`src/rtl/regfile_mp.sv`:
```
// rtl/regfile_mp.sv - multi-read-port register file with busy-bit scoreboard; optional write bypass via REGFILE_BYPASS_EN
module regfile_mp #(
    parameter int DW       = 32,
    parameter int AW       = 5,
    parameter int NRD      = 2,
    parameter int ZERO_REG = 2**AW - 1
) (
    input  logic                clk,
    input  logic                rst_n,
    input  logic [NRD*AW-1:0]   rd_addr,
    output logic [NRD*DW-1:0]   rd_data,
    output logic [NRD-1:0]      rd_busy,
    input  logic                wr_en,
    input  logic [AW-1:0]       wr_addr,
    input  logic [DW-1:0]       wr_data,
    input  logic                rsv_en,
    input  logic [AW-1:0]       rsv_addr,
    output logic [AW:0]         busy_cnt
);

    localparam int            DEPTH = 2**AW;
    localparam logic [AW-1:0] ZA    = AW'(ZERO_REG);

    logic [DW-1:0]    mem_q [DEPTH];
    logic [DW-1:0]    mem_d [DEPTH];
    logic [DEPTH-1:0] busy_q, busy_d;
    logic [AW:0]      busy_cnt_q, busy_cnt_d;

    logic wr_ok, rsv_ok, cnt_inc, cnt_dec;

    assign wr_ok  = wr_en  && (wr_addr  != ZA);
    assign rsv_ok = rsv_en && (rsv_addr != ZA);

    // Next state: write data, then clear-on-write, then set-on-reserve so a same-cycle reserve wins
    always_comb begin
        mem_d  = mem_q;
        busy_d = busy_q;
        if (wr_ok) begin
            mem_d[wr_addr]  = wr_data;
            busy_d[wr_addr] = 1'b0;
        end
        if (rsv_ok) begin
            busy_d[rsv_addr] = 1'b1;
        end
    end

    // Incremental busy count: only real 0->1 and 1->0 transitions move it
    always_comb begin
        cnt_inc    = rsv_ok && !busy_q[rsv_addr];
        cnt_dec    = wr_ok && busy_q[wr_addr] && !(rsv_ok && (rsv_addr == wr_addr));
        busy_cnt_d = busy_cnt_q + {{AW{1'b0}}, cnt_inc} - {{AW{1'b0}}, cnt_dec};
    end

    // State registers with asynchronous clear
    always_ff @(posedge clk or negedge rst_n) begin
        if (!rst_n) begin
            for (int i = 0; i < DEPTH; i++) begin
                mem_q[i] <= '0;
            end
            busy_q     <= '0;
            busy_cnt_q <= '0;
        end else begin
            mem_q      <= mem_d;
            busy_q     <= busy_d;
            busy_cnt_q <= busy_cnt_d;
        end
    end

    assign busy_cnt = busy_cnt_q;

    for (genvar g = 0; g < NRD; g++) begin : g_rd
        logic [AW-1:0] a;
        logic [DW-1:0] d;
        logic          b;

        assign a = rd_addr[g*AW +: AW];

        // Combinational read port; the zero register always reads idle zero
        always_comb begin
            d = '0;
            b = 1'b0;
            if (a != ZA) begin
                d = mem_q[a];
                b = busy_q[a];
`ifdef REGFILE_BYPASS_EN
                if (wr_en && (wr_addr == a)) begin
                    d = wr_data;
                    b = rsv_en && (rsv_addr == a);
                end
`endif
            end
        end

        assign rd_data[g*DW +: DW] = d;
        assign rd_busy[g]          = b;
    end

endmodule
```
`config.mk`:
```
export PLATFORM = ihp-sg13g2
export DESIGN_NAME = regfile_mp
export DESIGN_NICKNAME = d
export VERILOG_FILES = /design/src/rtl/regfile_mp.sv
export SDC_FILE = /design/constraint.sdc
export NUM_CORES = 2
export LEC_CHECK = 0
export ABC_AREA = 1
export BUFFER_PORTS_ARGS = -buffer_cell sg13g2_buf_1
export CAP_MARGIN = 25
export CORE_UTILIZATION = 45
export DETAILED_ROUTE_END_ITERATION = 10
export PLACE_DENSITY = 0.6
export REMOVE_ABC_BUFFERS = 1
export SLEW_MARGIN = 20
export SYNTH_ARGS = -nofsm -noshare
export SYNTH_HDL_FRONTEND = slang
export SYNTH_SLANG_ARGS = --single-unit
```
`constraint.sdc`:
```
create_clock -name clk -period 2.75 [get_ports clk]
set_clock_uncertainty 0.1 [all_clocks]
set_input_delay 0.4125 -clock clk [delete_from_list [all_inputs] [get_ports clk]]
set_output_delay 0.4125 -clock clk [all_outputs]
set_load 0.02 [all_outputs]
```
==> results_dict.tcl <==
set metrics [dict create \
    status "finished with violations" \
    violations "fanout limit" \
    route.detailed.drc 0 \
    h_tree_lvl_count 5 \
    area_growth_pct 15.5 \
    tapCellCount 0 \
    numClockSinks 1029 \
    final_count_of_pins_violating_max_slew 0 \
    netlist_top_cells_area "sg13g2_dfrbpq_1, sg13g2_o21ai_1, sg13g2_nand2_1" \
    critical-path-slowest-cell "sg13g2_inv_1" \
    die_width_um 516 \
    cell_type_with_the_largest_total_area_after_synthesis "sg13g2_dfrbpq_1" \
    placement_rows 126 \
    wire_length_on_metal2_um 143000 \
    report.final.setup_viol 0 \
    peakVddDrop_mv 15.5 \
    first_drt_iteration_drcs 5165 \
    syn_area_per_cell_um2 14.2 \
    final.min_clock_period_ns 2.65 \
    yosys.area_share.xor_xnor_pct 0.168 \
    grt_overflow 0 \
    cp.required_ns 2.24 \
    synthesis.instances 7329 \
    clk_path_buf_depth 4 \
    initial_utilization_pct 45.5 \
    slowest_delay_ns 0.28 \
    layout.nets 8379 \
    cp_cell_sequence "buf_1 > inv_1 > nor2_1 > buf_2 > buf_2 > o21ai_1 > a21oi_1 > nor3_1 > a22oi_1 > nor2_1 > a21oi_1 > buf_1" \
    postLayoutSetupSlackWorst_ns 0.101 \
    critical_path_arrival_ns 2.14 \
    slew-limit-headroom_pct 75.3 \
    synth_mux_area_share_pct 0.157 \
    die_h_um 516 \
    critical_path_start_end_classification "in -> out" \
    worstMarginPinSlew_ns 0.620 \
    dominant_combinational_cell_family_by_area_after_synthesis "compound AO/OA/AOI/OAI gates" \
    die_area_um2 266000 \
    route.final.wire_length_um 327000 \
    globalRouteTotalUtil_pct 15.4 \
    final_layout_size_suffix_gt1_share_pct 7.81 \
    timing.critical_path.to_type "primary output" \
    routed_via_density 7.26 \
    detailedPlacementHpwl_um 250000 \
    crit_path_max_fanout 6 \
    ys_types 32 \
    place_congestion 0.535 \
    ys_ff_latch 1029 \
    part_of_the_yosys_area_used_for_sequential_elements_pct 48.5 \
    hp-class "in -> reg" \
    critPathBufInv 5 \
    final_common_cell "sg13g2_o21ai_1" \
    routed-wl-metal3_um 156000 \
    grt_pass1_vias 56800 \
    powerDensity_nw_per_um2 380 \
    timing_hold_violations_final 0 \
    drt_first_pass_iters 5 \
    detail_route.wl_per_cell_um 39.3 \
    rsz0062_at_grt "false" \
    startpoint_type "input pin" \
    power.leakage_nw 7460 \
    worst_skew_pair.late_latency_ns 0.42 \
    netlist.area_leader.share_pct 48.5 \
    upper_clock_frequency_limit_mhz 378 \
    finalSetupTns_ns 0 \
    synth_compound_area_share_pct 25.2 \
    placement.io_buffers 127 \
    synth-simple-area-share_pct 18.1 \
    tritoncts "done" \
    clkSlewWorstSetupHoldPaths_ns 0.02 \
    synth.cell_area_um2 104000 \
    critPathTopFamily "buffers and inverters" \
    antenna_nets_post_route 0 \
    fp.coreArea_um2 229000 \
    min_period_over_period_pct 96.3 \
    grt_antenna_before_repair 1 \
    dr_wl_metal4_um 26800 \
    grt_pass1_wl_um 465000 \
    cts-root-buf "sg13g2_buf_16" \
    ys.warnings.count 1 \
    vias 60500 \
    max_cap_violations 0 \
    io_pins 128 \
    grt_max_degree 17 \
    cts_buffers 178 \
    pre_cts_ws_ns 0.0916 \
    layout.cells.most_common_list "sg13g2_o21ai_1, sg13g2_nand2_1, sg13g2_buf_1, sg13g2_dfrbpq_1, sg13g2_a21oi_1" \
    fanout_violations 2 \
]
[logic make-up after synthesis]
| kind of cell | count (synthesis) |
|---|---|
| mux | 9 |
| simple gates | 2365 |
| buf+inv | 1146 |
| xor+xnor | 12 |
| compound gates | 2768 |
| flops | 1029 |
[worst register-to-register path, stage by stage (launching register included)]
cell             delay [ns]
sg13g2_dfrbpq_1        0.27
sg13g2_nand3_1         0.08
sg13g2_nand2_1         0.07
sg13g2_nor2_1          0.11
sg13g2_nor2_1          0.07
sg13g2_nor3_1          0.12
sg13g2_nand3_1         0.16
sg13g2_nand3_1         0.13
sg13g2_nand2_2         0.11
sg13g2_nand2_2         0.06
sg13g2_nand2_2         0.07
sg13g2_nand2_2         0.05
sg13g2_nand3_1         0.07
sg13g2_nand2_1         0.05
[worst paths after layout]
| check | startpoint | to | slack, ns | depth (start not counted) |
|---|---|---|---|---|
| min in group asynchronous | rst_n | mem_q[917]$_DFFE_PN0P_ | 0.64 | 1 |
| max reg2reg | busy_q[29]$_DFF_PN0_ | busy_cnt[4]$_DFF_PN0_ | 1.12 | 13 |
| min | wr_data[13] | mem_q[77]$_DFFE_PN0P_ | 0.12 | 3 |
| max | rd_addr[3] | rd_data[29] | 0.10 | 12 |
| min reg2reg | mem_q[762]$_DFFE_PN0P_ | mem_q[762]$_DFFE_PN0P_ | 0.19 | 2 |
| max in group asynchronous | rst_n | mem_q[930]$_DFFE_PN0P_ | 1.10 | 5 |
[sequential cells by signal (all words and copies together), names as in the netlist]
register,flops
mem_q,992
busy_q,31
busy_cnt,6
[area by class of cell]
class | instances | area (µm²)
diodes | 7 | 38.1
repair buffers | 1570 | 14000
fillers | 13200 | 109000
inverters | 390 | 2170
clock buffers | 180 | 8140
multi-input cells | 5154 | 45400
flip-flops and latches | 1029 | 50400
[repair_timing]
action                                  4_1_cts  5_1_grt
setup buffers                                 0        0
hold buffers                                  1        0
hold endpoints to repair                      2        0
resized for setup                             0        5
endpoints found under the setup margin        0       14
[through the flow]
stage / instance area [µm²] / total power [mW] / hold slack [ns] / utilization, % / std cells
final: 120000 / 45.6 / 0.121 / 52.5 / 8330
after detailed placement: 112000 / 31.1 / 0.181 / 48.9 / 8142
after global routing: 120000 / 46.9 / 0.0122 / 52.5 / 8323
after floorplan: 97900 / 28.7 / 0.168 / - / 6573
after CTS: 120000 / 45.4 / 0.00999 / 52.5 / 8323
after global placement: 112000 / 31.0 / 0.178 / 48.9 / 8140
[routing by layer]
| layer | part of all wire [%] | global-route usage [%] | vias to the layer above |
|---|---|---|---|
| Metal3 | 48 | 26.9 | 3372 |
| Metal2 | 44 | 34.2 | 29100 |
| Metal1 | - | - | 27800 |
| Metal4 | 8.2 | 1.00 | 131 |
| Metal5 | 0.37 | 0.0319 | - |
[cells in the mapped netlist]
cell / n
sg13g2_a21o_1: 34
sg13g2_a21oi_1: 734
sg13g2_a21oi_2: 1
sg13g2_a221oi_1: 35
sg13g2_a22oi_1: 412
sg13g2_and3_1: 5
sg13g2_buf_1: 620
sg13g2_buf_16: 1
sg13g2_buf_2: 114
sg13g2_buf_4: 5
sg13g2_buf_8: 16
sg13g2_dfrbpq_1: 1029
sg13g2_inv_1: 380
sg13g2_inv_2: 4
sg13g2_inv_4: 5
sg13g2_inv_8: 1
sg13g2_mux2_1: 9
sg13g2_nand2_1: 1410
sg13g2_nand2_2: 21
sg13g2_nand2b_1: 397
sg13g2_nand3_1: 220
sg13g2_nand4_1: 3
sg13g2_nor2_1: 131
sg13g2_nor2_2: 6
sg13g2_nor2b_1: 16
sg13g2_nor2b_2: 2
sg13g2_nor3_1: 97
sg13g2_nor3_2: 1
sg13g2_nor4_1: 56
sg13g2_o21ai_1: 1552
sg13g2_xnor2_1: 8
sg13g2_xor2_1: 4
[report_power, final]
group / internal (mW) / switching, mW / total (mW)
registers: 24.0 / 1.55 / 25.5
clock network: 9.50 / 4.93 / 14.4
logic: 2.25 / 3.39 / 5.64
total: 35.7 / 9.87 / 45.6
Note: power is estimated with default switching activity, not from simulation.
